### src/rtl/note_sequencer.sv
// note_sequencer: steps a note-duration array through an external position
// counter, holding each note for its duration in beat ticks, with play,
// pause, stop and optional looping.
// Build option: define NOTE_SEQ_LOOP_EN to honour i_loop; when undefined,
// i_loop is ignored and playback always ends after the last note.
module note_sequencer #(
    parameter int unsigned POS_BITS   = 4,
    parameter int unsigned ARRAY_SIZE = 16,
    parameter int unsigned DUR_BITS   = 4
) (
    input  logic                i_clk,
    input  logic                i_rst,
    input  logic                i_play,
    input  logic                i_pause,
    input  logic                i_stop,
    input  logic                i_loop,
    input  logic                i_beat,
    input  logic [POS_BITS-1:0] i_pos,
    input  logic [DUR_BITS-1:0] i_note_dur,
    output logic                o_pos_en,
    output logic                o_pos_rst,
    output logic                o_note_start,
    output logic                o_done,
    output logic                o_playing,
    output logic                o_paused,
    output logic [DUR_BITS-1:0] o_remaining
);

    localparam logic [POS_BITS-1:0] LAST_POS = POS_BITS'(ARRAY_SIZE - 1);
    localparam logic [DUR_BITS-1:0] DUR_ONE  = DUR_BITS'(1);

    typedef enum logic [2:0] {
        S_IDLE   = 3'd0,
        S_FETCH  = 3'd1,
        S_LOAD   = 3'd2,
        S_PLAY   = 3'd3,
        S_PAUSED = 3'd4,
        S_DONE   = 3'd5
    } state_t;

    state_t              r_state;
    state_t              w_state_next;
    logic [DUR_BITS-1:0] r_remaining;
    logic [DUR_BITS-1:0] w_remaining_next;
    logic                r_note_start;
    logic                r_done;
    logic                r_playing;
    logic                r_paused;
    logic                w_loop;
    logic                w_last;

`ifdef NOTE_SEQ_LOOP_EN
    assign w_loop = i_loop;
`else
    // Looping compiled out: the port stays for a fixed pinout but is inert.
    logic w_unused_loop;
    assign w_unused_loop = i_loop;
    assign w_loop        = 1'b0;
`endif

    assign w_last = (i_pos == LAST_POS);

    // Next-state, beat countdown and position-counter strobes.
    always_comb begin
        w_state_next     = r_state;
        w_remaining_next = r_remaining;
        o_pos_en         = 1'b0;
        o_pos_rst        = 1'b0;

        case (r_state)
            S_IDLE: begin
                o_pos_rst = 1'b1;
                if (i_play) begin
                    w_state_next = S_FETCH;
                end
            end
            S_FETCH: begin
                w_state_next = S_LOAD;
            end
            S_LOAD: begin
                // A zero-length note still lasts one beat.
                w_remaining_next = (i_note_dur == '0) ? DUR_ONE : i_note_dur;
                w_state_next     = S_PLAY;
            end
            S_PLAY: begin
                if (i_pause) begin
                    w_state_next = S_PAUSED;
                end else if (i_beat) begin
                    if (r_remaining > DUR_ONE) begin
                        w_remaining_next = r_remaining - DUR_ONE;
                    end else begin
                        w_remaining_next = '0;
                        if (!w_last || w_loop) begin
                            o_pos_en     = 1'b1;
                            w_state_next = S_FETCH;
                        end else begin
                            w_state_next = S_DONE;
                        end
                    end
                end
            end
            S_PAUSED: begin
                if (i_play && !i_pause) begin
                    w_state_next = S_PLAY;
                end
            end
            S_DONE: begin
                w_state_next = S_IDLE;
            end
            default: begin
                w_state_next = S_IDLE;
            end
        endcase

        // Stop and reset override everything; no advance strobe with them.
        if (i_stop || i_rst) begin
            w_state_next     = S_IDLE;
            w_remaining_next = '0;
            o_pos_en         = 1'b0;
        end
    end

    // State register with synchronous reset.
    always_ff @(posedge i_clk) begin
        if (i_rst) begin
            r_state     <= S_IDLE;
            r_remaining <= '0;
        end else begin
            r_state     <= w_state_next;
            r_remaining <= w_remaining_next;
        end
    end

    // Status flags registered from the next state so they line up with it.
    always_ff @(posedge i_clk) begin
        if (i_rst) begin
            r_note_start <= 1'b0;
            r_done       <= 1'b0;
            r_playing    <= 1'b0;
            r_paused     <= 1'b0;
        end else begin
            r_note_start <= (w_state_next == S_LOAD);
            r_done       <= (w_state_next == S_DONE);
            r_playing    <= (w_state_next == S_FETCH) || (w_state_next == S_LOAD) ||
                            (w_state_next == S_PLAY);
            r_paused     <= (w_state_next == S_PAUSED);
        end
    end

    assign o_note_start = r_note_start;
    assign o_done       = r_done;
    assign o_playing    = r_playing;
    assign o_paused     = r_paused;
    assign o_remaining  = r_remaining;

endmodule

### config.mk
export PLATFORM = asap7
export DESIGN_NAME = note_sequencer
export DESIGN_NICKNAME = d
export VERILOG_FILES = /design/src/rtl/note_sequencer.sv
export SDC_FILE = /design/constraint.sdc
export NUM_CORES = 1
export LEC_CHECK = 0
export BUFFER_PORTS_ARGS = -buffer_cell BUFx2_ASAP7_75t_R
export CAP_MARGIN = 40
export CORE_MARGIN = 2
export CORE_UTILIZATION = 35
export CORNER = BC
export DETAILED_ROUTE_END_ITERATION = 16
export GPL_TIMING_DRIVEN = 0
export MAX_ROUTING_LAYER = M5
export PLACE_DENSITY_LB_ADDON = 0.12
export SYNTH_ARGS = -nofsm -noshare
export SYNTH_HDL_FRONTEND = slang
export SYNTH_SLANG_ARGS = --single-unit
### constraint.sdc
# times in ps, capacitances in fF
create_clock -name i_clk -period 410 [get_ports i_clk]
set_input_delay 82 -clock i_clk [delete_from_list [all_inputs] [get_ports i_clk]]
set_output_delay 82 -clock i_clk [all_outputs]
set_load 2 [all_outputs]
## Word-level counts from Yosys, hierarchy flattened

Index checks and enable logic that the tools add are counted.

- Add/subtract/negate cells: 1
- $lt $le $gt $ge: 1
- Equality and inequality tests: 12
- Multiplexer cells: 20
- Reductions and logical operators: 10

Operators by type and width:

| kind | count |
|---|---|
| $mux 3 | 7 |
| $mux 4 | 4 |
| $pmux 3 s5 | 1 |
| $eq 3x2->1 const B | 4 |
| $eq 3x3->1 const B | 3 |
| $pmux 4 s2 | 1 |
| $mux 1 | 7 |
| $eq 3x1->1 const B | 2 |
| $eq 4x4->1 const B | 1 |
| $gt 4x1->1 const B | 1 |
| $logic_not 4->1 | 1 |
| $ne 2x2->1 const B | 2 |
| $sub 4x1->4 const B | 1 |
| $logic_not 3->1 | 1 |
| $logic_or 1x1->1 | 3 |
| $reduce_and 3->1 | 1 |
| $reduce_bool 2->1 | 1 |
| $reduce_or 2->1 | 1 |
| $logic_and 1x1->1 | 1 |
| $logic_not 1->1 | 1 |

- Bits in registers: 11
- Bits of input ports: 15
- Word-level logic and storage cells: 50

## Longest topological paths before layout

Gate-level depths: netlist of the first run.

- Depth after elaboration: 10
- Depth in mapped cells: 6
- Depth with buffers taken out: 5

## Worst setup path after synthesis of the first run

OpenSTA, ideal clock, no wires.

- Path kind: input port to output port
- Start point: input i_pos[3]
- End point: output o_pos_en
- Data arrival time: 150.9 ps
- Required time: 328.0 ps
- Setup slack: 177.1 ps
- Stages: 4
- Buffers on the path: 0
- Cell sequence: AND4x1 -> OR4x1 -> OR3x1 -> INVx1

- Word-level cells in the longest chain between the ends: 7

RTL lines:

| element | line | RTL |
|---|---|---|
| from (decl) | 18 | `input logic [POS_BITS-1:0] i_pos,` |
| $eq 4x4->1 | 61 | `assign w_last = (i_pos == LAST_POS);` |
| $mux 1 | 93 | `if (!w_last \|\| w_loop) begin` |
| $mux 1 | 89 | `if (r_remaining > DUR_ONE) begin` |
| $mux 1 | 88 | `end else if (i_beat) begin` |
| $mux 1 | 86 | `if (i_pause) begin` |
| $mux 1 | 70 | `case (r_state)` |
| $mux 1 | 116 | `if (i_stop \|\| i_rst) begin` |
| to (decl) | 20 | `output logic o_pos_en,` |

No other way between the ends.

## Final worst setup path of the first run

Same ends and word-level chain as after synthesis.

==> metrics.csv, run 1 <==
stage,metric,value,unit
yosys,post-synthesis xor/xnor area fraction,1.51,%
power_and_ir_drop,static leakage,8.41,nW
power_and_ir_drop,total power,0.0854,mW
yosys,Synth Area per Inst,0.124,um^2
yosys,Mapped Area,10.6,um^2
detailed_routing,Vias/cell,5.72,
cts,clock latency on the worst-skew pair,30,ps
cts,CTS Buffer Depth,2,
global_route,vias in the first global route,828,
detailed_routing,first-pass detailed-route iteration total,2,
placed_design,Place WS,152,ps
global_route,GRT Util Overall,4.22,%
setup_path,worst setup path class,in -> out,
setup_path,slowest library cell on the worst path,OR4x1,
detailed_routing,final wirelength,237,um
layout,design area,13.7,um^2
timing,Fin. Hold Viols,0,
yosys,largest family of logic cells by synthesized area,simple AND/OR/NAND/NOR gates,
layout,final net count,129,
yosys,post-synthesis sequential area ratio,30.1,%
cts,CTS Buf Count,3,
cts,Clock Sinks,11,
die,die area,90.5,um^2
yosys,predominant post-synthesis flop cell,DFFHQNx1,
die,Core ar.,28.0,um^2
timing,relative slew slack,84.5,%
timing,fin. max-slew vios,0,
yosys,post-synthesis register bit count,11,
detailed_routing,Final ANT Viol Nets,0,
die,DIE HEIGHT,9.51,um
layout,# fillers,158,
die,Rows,19,
detailed_routing,WL/cell,1.57,um
cts,Clock Pin Slew Worst Setup and Hold Paths,16,ps
power_and_ir_drop,Max IR drop VDD,0.00282,V
timing,Fmax achieved,3.87,GHz
cts,"Setup Fix Bufs, Post-CTS",0,
yosys,Simple-Gate Fraction of Synth Area,34.2,%
cts,CTS tree,done,
timing,Slew @ Worst Pin,49.6,ps
yosys,"FFs w/ async S/R, synth",0,%
global_route,total grt overflow,0,
cts,Post-CTS Resized,0,
global_route,largest net degree at the start of global routing,11,
cts,Root Driver,BUFx2,
timing,setup_tns,0,ps
setup_path,Critical Path Start Type,primary input,
layout,fin cells,151,
yosys,Synth area leader,DFFHQNx1,
setup_path,Crit. End Element,primary output,
yosys,Yosys cell types,30,
yosys,most common cell in the synthesized netlist,INVx1,
cts,H-Tree Depth,1,
setup_path,arrival time worst endpoint,177,ps
yosys,"top cells by area, synth","DFFHQNx1 (30%), INVx1 (6.6%), AO32x1 (5.5%)",
timing,Clock Skew,1.80,ps
detailed_routing,Residual DRC,0,
placed_design,port bufs,23,
layout,Antenna Diode Count,0,
power_and_ir_drop,pwr dens,6230,nW/um^2
die,Boundary Pins,25,
timing,worst setup margin,151,ps
flow_run,Max Cap Viol,0,
layout,share of layout cells above drive strength 1,43.4,%
setup_path,worst-path fanout max,2,
placed_design,DP Area,13.4,um^2
detailed_routing,via count,864,
setup_path,most numerous cell on the critical path,BUFx2,
timing,RSZ-0062 raised after global routing,no,
die,chip width,9.51,um
die,initial core utilization,38.0,%
yosys,Mapped Cells,86,
yosys,Synth top area share,30.1,%
placed_design,HPWL after DPL,198,um
setup_path,"slowest stage delay, CP",26,ps
placed_design,final RePlAce weighted congestion,0.529,
timing,minimum clock period,259,ps
global_route,first-pass GRT wire length,368,um
setup_path,"Cell Chain, Critical Path","BUFx2, AND4x1, OR4x1, OR3x1, INVx1, BUFx2",
yosys,Synth top cells by count,"INVx1 (16), DFFHQNx1 (11)",
run_status,status,"finished, final reports clean",
setup_path,FF-to-FF setup slack,241,ps
yosys,post-synthesis compound-gate area fraction,23.3,%
setup_path,Critical Path RT,328,ps
min_path,HP Class,reg -> reg,
yosys,Synth Warn #,1,
yosys,net count after synthesis,101,
cts,# hold bufs at CTS,0,
timing,endpoints failing setup,0,
placed_design,total placed cells including tap cells,147,
timing,Final period util,63.1,%
layout,P&R area growth vs syn,28.9,%
yosys,adder and majority gate portion of the synthesized area,0,%
detailed_routing,drt initial violations,46,
## layout by cell type, fill, tap and decap left out, drive strengths merged
cell type / Yosys / routed
AO32: 5 / 5
AO21: 2 / 2
AO22: 1 / 1
OAI21: 2 / 2
OR4: 3 / 3
XNOR2: 1 / 1
NOR3: 1 / 1
AND5: 3 / 3
DFFHQN: 11 / 11
OA31: 2 / 2
AOI21: 2 / 2
AND3: 4 / 4
OA21: 1 / 1
OR3: 6 / 6
BUF: 3 / 30
NOR2: 1 / 1
OA211: 3 / 3
AO31: 1 / 1
NAND3: 2 / 2
INV: 18 / 18
AND4: 5 / 5
NAND2: 4 / 4
AND2: 5 / 5
## logic make-up after synthesis
kind of cell | count (synthesis)
DFF | 11
and+or+nand+nor | 34
AOI/OAI and AO/OA | 19
xor gates and xnor gates | 1
buffers and inverters | 21
## sequential cells by signal (all words and copies together) (netlist names)
register	count
r_state	3
o_paused	1
o_remaining	4
o_playing	1
o_done	1
o_note_start	1
## per-stage QoR
step	utilization, %	hold WS [ps]
2_1_floorplan	-	62.8
3_3_place_gp	48.0	62.1
3_5_place_dp	48.0	63.5
4_1_cts	49.0	63.7
5_1_grt	49.0	65.0
6_report	49.0	63.7
## final timing paths
path | start | to | cells past startpoint
hold / removal | o_remaining[2] | o_remaining[2] | 2
setup reg to reg | o_remaining[2] | o_paused | 4
setup / recovery | i_pos[3] | o_pos_en | 6
hold reg to reg | o_remaining[2] | o_remaining[2] | 2
## report_power, final
group | internal [mW] | switching [mW]
Clock | 0.0129 | 0.0141
Combinational | 0.00770 | 0.00841
Sequential | 0.0416 | 0.000650
Total | 0.0622 | 0.0232
## critical path: cells and delay by family
family        cells  cell delay [ps]
buf+inv           3               32
simple gates      3               62
## layer usage
layer,up-vias,global-route usage [%],wire (um)
M7,-,-,0
M4,22,2.49,29
M3,52,5.52,94
M1,364,-,-
M6,0,-,0
M5,0,1.97,23
M2,426,6.16,89
## cell type report
class | count | area, um^2 | area share (%)
buffer | 3 | 0.335 | 2.44
clock buffer | 4 | 0.292 | 2.13
inverter | 18 | 0.816 | 5.95
multi-input combinational | 54 | 6.28 | 45.8
sequential | 11 | 3.21 | 23.4
tap | 38 | 1.11 | 8.08
timing repair buffer | 23 | 1.68 | 12.2
(Power assumes the default switching activity.)
==> run 2: changes to the inputs <==
- ABC_AREA: unset -> 1
- clock period: 410 -> 265 ps (I/O delays scaled with it)
==> run 2 against run 1 <==
Net effect:
- first-iteration DRC count down 91%
- count of clock-buffer cells in the layout unchanged
- worst hold slack worse by 24 ps
- sequential share of layout area down 2.0 points
- routed wire length down 11%
- global-route usage down 0.38 points
- setup slack worse by 110 ps
- sequential cell count unchanged
- critical endpoint unchanged
- largest cell class unchanged
- largest power group unchanged
==> metrics.csv, run 2 <==
stage,metric,value,unit,change
run_status,status,"finished, final reports clean",,
layout,P&R area growth vs syn,28.2,%,
min_path,Hold Crit Depth,3,,+1
yosys,Mapped Area,11.7,um^2,+9.7%
timing,Fmax achieved,4.56,GHz,
detailed_routing,routed wl M4,20,um,-31%
layout,Antenna Diode Count,0,,unchanged
setup_path,Critical R2R Capture,o_remaining[3],,
placed_design,Place WS,71.8,ps,-79.7 ps
yosys,Synth top area share,27.5,%,-2.7 points
cts,# hold bufs at CTS,0,,unchanged
power_and_ir_drop,pwr dens,10500,nW/um^2,+69%
setup_path,Reg2Reg Depth,7,,+3
die,Boundary Pins,25,,unchanged
placed_design,final RePlAce weighted congestion,0.505,,-4.6%
detailed_routing,final wirelength,211,um,-11%
yosys,post-synthesis sequential area ratio,27.5,%,-2.7 points
detailed_routing,drt initial violations,4,,-91%
yosys,post-synthesis register bit count,11,,unchanged
die,initial core utilization,37.8,%,-0.26 points
setup_path,worst setup path class,reg -> out,,
timing,RSZ-0062 raised after global routing,no,,
placed_design,HPWL after DPL,192,um,-3.1%
power_and_ir_drop,Internal,0.117,mW,+88%
power_and_ir_drop,Reg power frac,41.5,%,-7.9 points
layout,most frequent cells in the layout,"BUFx2 (26), INVx1 (12), DFFHQNx1 (11), AOI21x1 (9), OAI21x1 (8)",,
global_route,vias in the first global route,820,,-0.97%
cts,CTS Buf Count,3,,unchanged
yosys,Synth Warn #,1,,unchanged
layout,final net count,138,,+7.0%
setup_path,r2r startpoint,r_state[2],,
min_path,HP Class,in -> reg,,
cts,Post-CTS Resized,0,,unchanged
layout,register area,3.21,um^2,unchanged
die,chip width,9.78,um,+2.8%
setup_path,Crit. End Element,primary output,,
detailed_routing,Residual DRC,0,,unchanged
power_and_ir_drop,reported net switching power,0.0409,mW,+76%
cts,CTS Buffer Depth,2,,unchanged
timing,fin. max-slew vios,0,,unchanged
setup_path,Critical Path RT,212,ps,-116 ps
setup_path,arrival time worst endpoint,166,ps,-10 ps
yosys,Synth Area per Inst,0.123,um^2,-0.66%
timing,relative slew slack,84.0,%,-0.49 points
setup_path,"slowest stage delay, CP",53,ps,+27 ps
yosys,net count after synthesis,110,,+8.9%
power_and_ir_drop,Net Sw Frac,25.9,%,-1.2 points
power_and_ir_drop,static leakage,9.02,nW,+7.2%
timing,worst setup margin,45.7,ps,-106 ps
placed_design,total placed cells including tap cells,158,,+7.5%
die,Core ar.,30.9,um^2,+10%
setup_path,crit path to,o_pos_en,,
flow_run,Max Cap Viol,0,,unchanged
die,Rows,20,,+1
timing,minimum clock period,219,ps,
timing,Slew @ Worst Pin,51.1,ps,+1.57 ps
yosys,Synth area leader,DFFHQNx1,,
layout,share of layout cells above drive strength 1,43.4,%,+0.080 points
timing,hold_ws,39.3,ps,-24.4 ps
setup_path,Critical Path Start Type,flip-flop,,
yosys,Synth top cells by count,"INVx1 (12), DFFHQNx1 (11), AOI21x1 (9)",,
detailed_routing,DR WL M3,90,um,-4.3%
yosys,Yosys cell types,23,,-23%
setup_path,FF-to-FF setup slack,93,ps,-148 ps
layout,fin cells,162,,+7.3%
power_and_ir_drop,Comb power frac,18.0,%,-0.9 points
yosys,"top cells by area, synth","DFFHQNx1 (27%), AOI21x1 (9.0%), OAI21x1 (8.0%)",,
detailed_routing,M2 Routed Length,86,um,-3.4%
timing,setup_tns,0,ps,unchanged
yosys,most common cell in the synthesized netlist,INVx1,,
setup_path,"Cell Chain, Critical Path","NOR2x1, AND2x2, AND4x1, BUFx2",,
timing,Final period util,82.8,%,
detailed_routing,first-pass detailed-route iteration total,2,,unchanged
cts,CTS tree,done,,
die,DIE HEIGHT,9.78,um,+2.8%
global_route,first-pass GRT wire length,366,um,-0.54%
detailed_routing,WL/cell,1.30,um,-17%
global_route,GRT Util Overall,3.84,%,-0.38 points
power_and_ir_drop,total power,0.158,mW,+85%
power_and_ir_drop,Max IR drop VDD,0.00501,V,+78%
cts,Root Driver,BUFx2,,
layout,Largest register FFs,4,,unchanged
yosys,"FFs w/ async S/R, synth",0,%,unchanged
global_route,total grt overflow,0,,unchanged
detailed_routing,Vias/cell,4.93,,-14%
cts,Clock Pin Slew Worst Setup and Hold Paths,18,ps,+2 ps
detailed_routing,via count,799,,-7.5%
timing,Clock Skew,2.28,ps,+0.474 ps
die,die area,95.6,um^2,+5.6%
yosys,Mapped Cells,95,,+10%
setup_path,slowest library cell on the worst path,DFFHQNx1,,
cts,"Setup Fix Bufs, Post-CTS",0,,unchanged
global_route,largest net degree at the start of global routing,8,,-3
power_and_ir_drop,clock share of power,40.6,%,+8.9 points
layout,Multi-input gate area,7.14,um^2,+14%
timing,endpoints failing setup,0,,unchanged
layout,"most common cell after layout, fill and taps aside",BUFx2,,
setup_path,worst-path fanout max,5,,+3
cts,Clock Sinks,11,,unchanged
yosys,predominant post-synthesis flop cell,DFFHQNx1,,
layout,# fillers,175,,+11%
cts,clock latency on the worst-skew pair,30,ps,about the same
setup_path,Crit. Startpoint,r_state[1],,
cts,H-Tree Depth,1,,unchanged
timing,Fin. Hold Viols,0,,unchanged
detailed_routing,Final ANT Viol Nets,0,,unchanged
placed_design,port bufs,23,,unchanged
run 2: cell types whose count changed after synthesis, sizes merged, moves of 4 or more:
cell,delta
NOR2,+9
AOI21,+7
OAI21,+6
OR3,-6
AO32,-5
NAND2,+5
AND4,-4
AO21,+4
INV,+4
run 2: logic make-up after synthesis:
| group | after synthesis | synth area share, % |
|---|---|---|
| buffers and inverters | 23 | 11.4 |
| XOR/XNOR | 3 | 4.12 |
| flip-flops | 11 | 27.5 |
| AND/OR/NAND/NOR | 32 | 32.1 |
| AO/OA/AOI/OAI | 26 | 25.0 |
run 2: cell type report:
| type | count | area share, % |
|---|---|---|
| Buffer | 1 | 0.974 |
| Clock buffer | 4 | 3.02 |
| Inverter | 22 | 7.89 |
| Multi-Input combinational cell | 61 | 47.7 |
| Sequential cell | 11 | 21.4 |
| Tap cell | 40 | 7.79 |
| Timing Repair Buffer | 23 | 11.2 |
run 2: worst min-delay path by stage:
| stage | slack (ps) | from | end |
|---|---|---|---|
| 2_1_floorplan | 51 | o_remaining[0] | o_remaining[0] |
| 3_3_place_gp | 53 | o_remaining[0] | o_remaining[0] |
| 3_5_place_dp | 54 | o_remaining[0] | o_remaining[0] |
| 4_1_cts | 39 | i_note_dur[1] | o_remaining[1] |
| 5_1_grt | 38 | i_note_dur[2] | o_remaining[2] |
| 6_report | 39 | i_note_dur[1] | o_remaining[1] |
run 2: stage by stage:
step / cell area, um^2 / utilization [%]
global route: 15.0 / 48.4
finish: 15.0 / 48.4
CTS: 15.0 / 48.4
floorplan: 11.7 / -
detailed placement: 14.5 / 47.0
global placement: 14.5 / 47.0
run 2: power by group through the flow:
| stage | Clock (mW) | Sequential (mW) | Combinational [mW] |
|---|---|---|---|
| after global placement | 0 | 0.0677 | 0.0284 |
| after floorplan | 0 | 0.0677 | 0.0197 |
| final | 0.0640 | 0.0654 | 0.0283 |
| after detailed placement | 0 | 0.0678 | 0.0285 |
| after CTS | 0.0653 | 0.0654 | 0.0285 |
| after global routing | 0.0675 | 0.0654 | 0.0297 |
run 2: layer usage:
layer  GRT usage [%]  share of wire (%)
M2              6.21                 41
M7                 -                  0
M4              1.74                9.5
M3              5.01                 43
M6                 -                  0
M5              1.65                6.6
run 2: worst max-delay path, delay by kind of cell, from the launching register on:
kind                   cells  cell delay, ps
AND/OR/NAND/NOR            3              66
flip-flops                 1              53
buffers and inverters      1              16
==> run 3: changes to the inputs <==
- clock period: 265 -> 200 ps (I/O delays scaled with it)
==> run 3 against run 2 <==
Net effect:
- sequential share of layout area is 0.27 points lower
- first-iteration DRC count grew to 2.8 times the previous value
- combinational power is 39% higher
- die area unchanged
- largest power group unchanged
- highest routed layer unchanged
==> metrics.csv, run 3 (synthesis gave the netlist of run 2 again) <==
stage,metric,value,unit,change
placed_design,HPWL after DPL,192,um,unchanged
timing,endpoints failing setup,0,,unchanged
global_route,M4 usage,1.74,%,unchanged
cts,clock latency on the worst-skew pair,30,ps,about the same
detailed_routing,WL/cell,1.30,um,-0.56%
die,DIE HEIGHT,9.78,um,unchanged
layout,register area,3.28,um^2,+2.3%
global_route,M2 usage,6.21,%,unchanged
timing,setup_tns,0,ps,unchanged
timing,worst setup margin,6.57,ps,-39.1 ps
setup_path,Critical Path RT,160,ps,-52 ps
layout,Antenna Diode Count,0,,unchanged
timing,Clock Skew,2.17,ps,-0.114 ps
cts,H-Tree Depth,1,,unchanged
detailed_routing,Residual DRC,0,,unchanged
global_route,first-pass GRT wire length,372,um,+1.6%
layout,share of layout cells above drive strength 1,50.0,%,+6.6 points
global_route,GRT Max-Usage Layer,M2,,
layout,Largest register FFs,4,,unchanged
timing,Fin. Hold Viols,0,,unchanged
cts,# hold bufs at CTS,0,,unchanged
layout,design area,15.5,um^2,+3.6%
min_path,hold_sp,i_note_dur[1],,
run_status,status,"finished, final reports clean",,
placed_design,DP Area,14.5,um^2,unchanged
setup_path,Crit. Startpoint,o_remaining[1],,
power_and_ir_drop,static leakage,9.92,nW,+10%
cts,CTS Buffer Depth,2,,unchanged
detailed_routing,drt initial violations,11,,+7
global_route,vias in the first global route,837,,+2.1%
detailed_routing,final wirelength,215,um,+1.9%
detailed_routing,via count,813,,+1.8%
timing,Final period util,96.7,%,
placed_design,Place WS,28.3,ps,-43.5 ps
layout,# fillers,178,,+1.7%
setup_path,worst-path fanout max,5,,unchanged
die,Core ar.,30.9,um^2,unchanged
power_and_ir_drop,pwr dens,13600,nW/um^2,+29%
min_path,Worst Hold End,o_remaining[1],,
power_and_ir_drop,Max IR drop VDD,0.00665,V,+33%
placed_design,port bufs,23,,unchanged
detailed_routing,Vias/cell,4.90,,-0.70%
flow_run,Max Cap Viol,0,,unchanged
layout,Multi-input gate area,7.26,um^2,+1.6%
timing,RSZ-0062 raised after global routing,no,,
global_route,GRT Util Overall,3.90,%,+0.056 points
setup_path,worst setup path class,reg -> out,,
min_path,Hold Crit Depth,3,,unchanged
power_and_ir_drop,total power,0.211,mW,+34%
cts,Root Driver,BUFx2,,
die,Rows,20,,unchanged
timing,minimum clock period,193,ps,
setup_path,FF-to-FF setup slack,33,ps,-61 ps
timing,Fmax achieved,5.17,GHz,
global_route,largest net degree at the start of global routing,8,,unchanged
cts,CTS tree,done,,
die,chip width,9.78,um,unchanged
timing,Slew @ Worst Pin,40.4,ps,-10.8 ps
min_path,HP Class,in -> reg,,
setup_path,Critical Path Start Type,flip-flop,,
global_route,total grt overflow,0,,unchanged
layout,Final Core Density,50.2,%,+1.7 points
setup_path,Reg2Reg Depth,8,,+1
global_route,GR M3 Demand/Resource,5.20,%,+0.19 points
layout,"most common cell after layout, fill and taps aside",BUFx2,,
layout,most frequent cells in the layout,"BUFx2 (26), INVx1 (12), AOI21x1 (9), OAI21x1 (8), NAND2x1 (7)",,
layout,final net count,142,,+2.9%
setup_path,r2r startpoint,r_state[1],,
cts,Clock Sinks,11,,unchanged
setup_path,Critical R2R Capture,o_paused,,
detailed_routing,Final ANT Viol Nets,0,,unchanged
timing,relative slew slack,87.4,%,+3.4 points
timing,fin. max-slew vios,0,,unchanged
die,Boundary Pins,25,,unchanged
placed_design,final RePlAce weighted congestion,0.505,,unchanged
detailed_routing,first-pass detailed-route iteration total,2,,unchanged
setup_path,arrival time worst endpoint,153,ps,-13 ps
cts,Clock Pin Slew Worst Setup and Hold Paths,16,ps,about the same
setup_path,Crit. End Element,primary output,,
die,die area,95.6,um^2,unchanged
die,initial core utilization,37.8,%,unchanged
layout,P&R area growth vs syn,32.8,%,
cts,CTS Buf Count,3,,unchanged
[run 3: cell types whose count changed in the layout (fill, tap and decap cells not counted), sizes merged]
cell  change
BUF       +4
[run 3: final cells by class]
cell class	instances	area share, %
Buffer	1	0.940
Tap cell	40	7.52
Timing Repair Buffer	27	13.1
Inverter	22	7.61
Multi-Input combinational cell	61	46.8
Clock buffer	4	2.91
Sequential cell	11	21.1
[run 3: timing repair]
item                       CTS  global route
setup endpoints to repair    1             1
pin swaps                    1             1
setup buffers                1             3
resized for setup            5             2
[run 3: metal layers]
layer | routed length [um] | share of wire, %
M2 | 87 | 40
M3 | 92 | 43
M4 | 19 | 8.8
M5 | 14 | 6.5
M6 | 0 | 0
M7 | 0 | 0
[run 3: critical path: stages, from the launching register on]
cell and delay [ps]:
DFFHQNx1 40, BUFx6f 16, NAND3x2 12, NOR3x1 14, AND4x1 24, BUFx2 16
[run 3: metrics by stage]
stage,std cells,hold WS (ps)
3_3_place_gp,158,53.5
6_report,166,26.0
3_5_place_dp,158,54.2
2_1_floorplan,95,43.7
5_1_grt,166,25.9
4_1_cts,163,25.5
[run 3: power breakdown]
part           switching (mW)  internal (mW)  total, mW
clock network          0.0316         0.0537     0.0853
logic                  0.0222         0.0171     0.0394
registers             0.00139         0.0851     0.0865
total                  0.0552          0.156      0.211
[run 3: worst max path at each step]
stage	endpoint	slack, ps
final	o_pos_en	7
after global routing	o_pos_en	1
after CTS	o_pos_en	0.4
after detailed placement	o_pos_en	28
after global placement	o_remaining[3]	27
after floorplan	o_remaining[3]	39
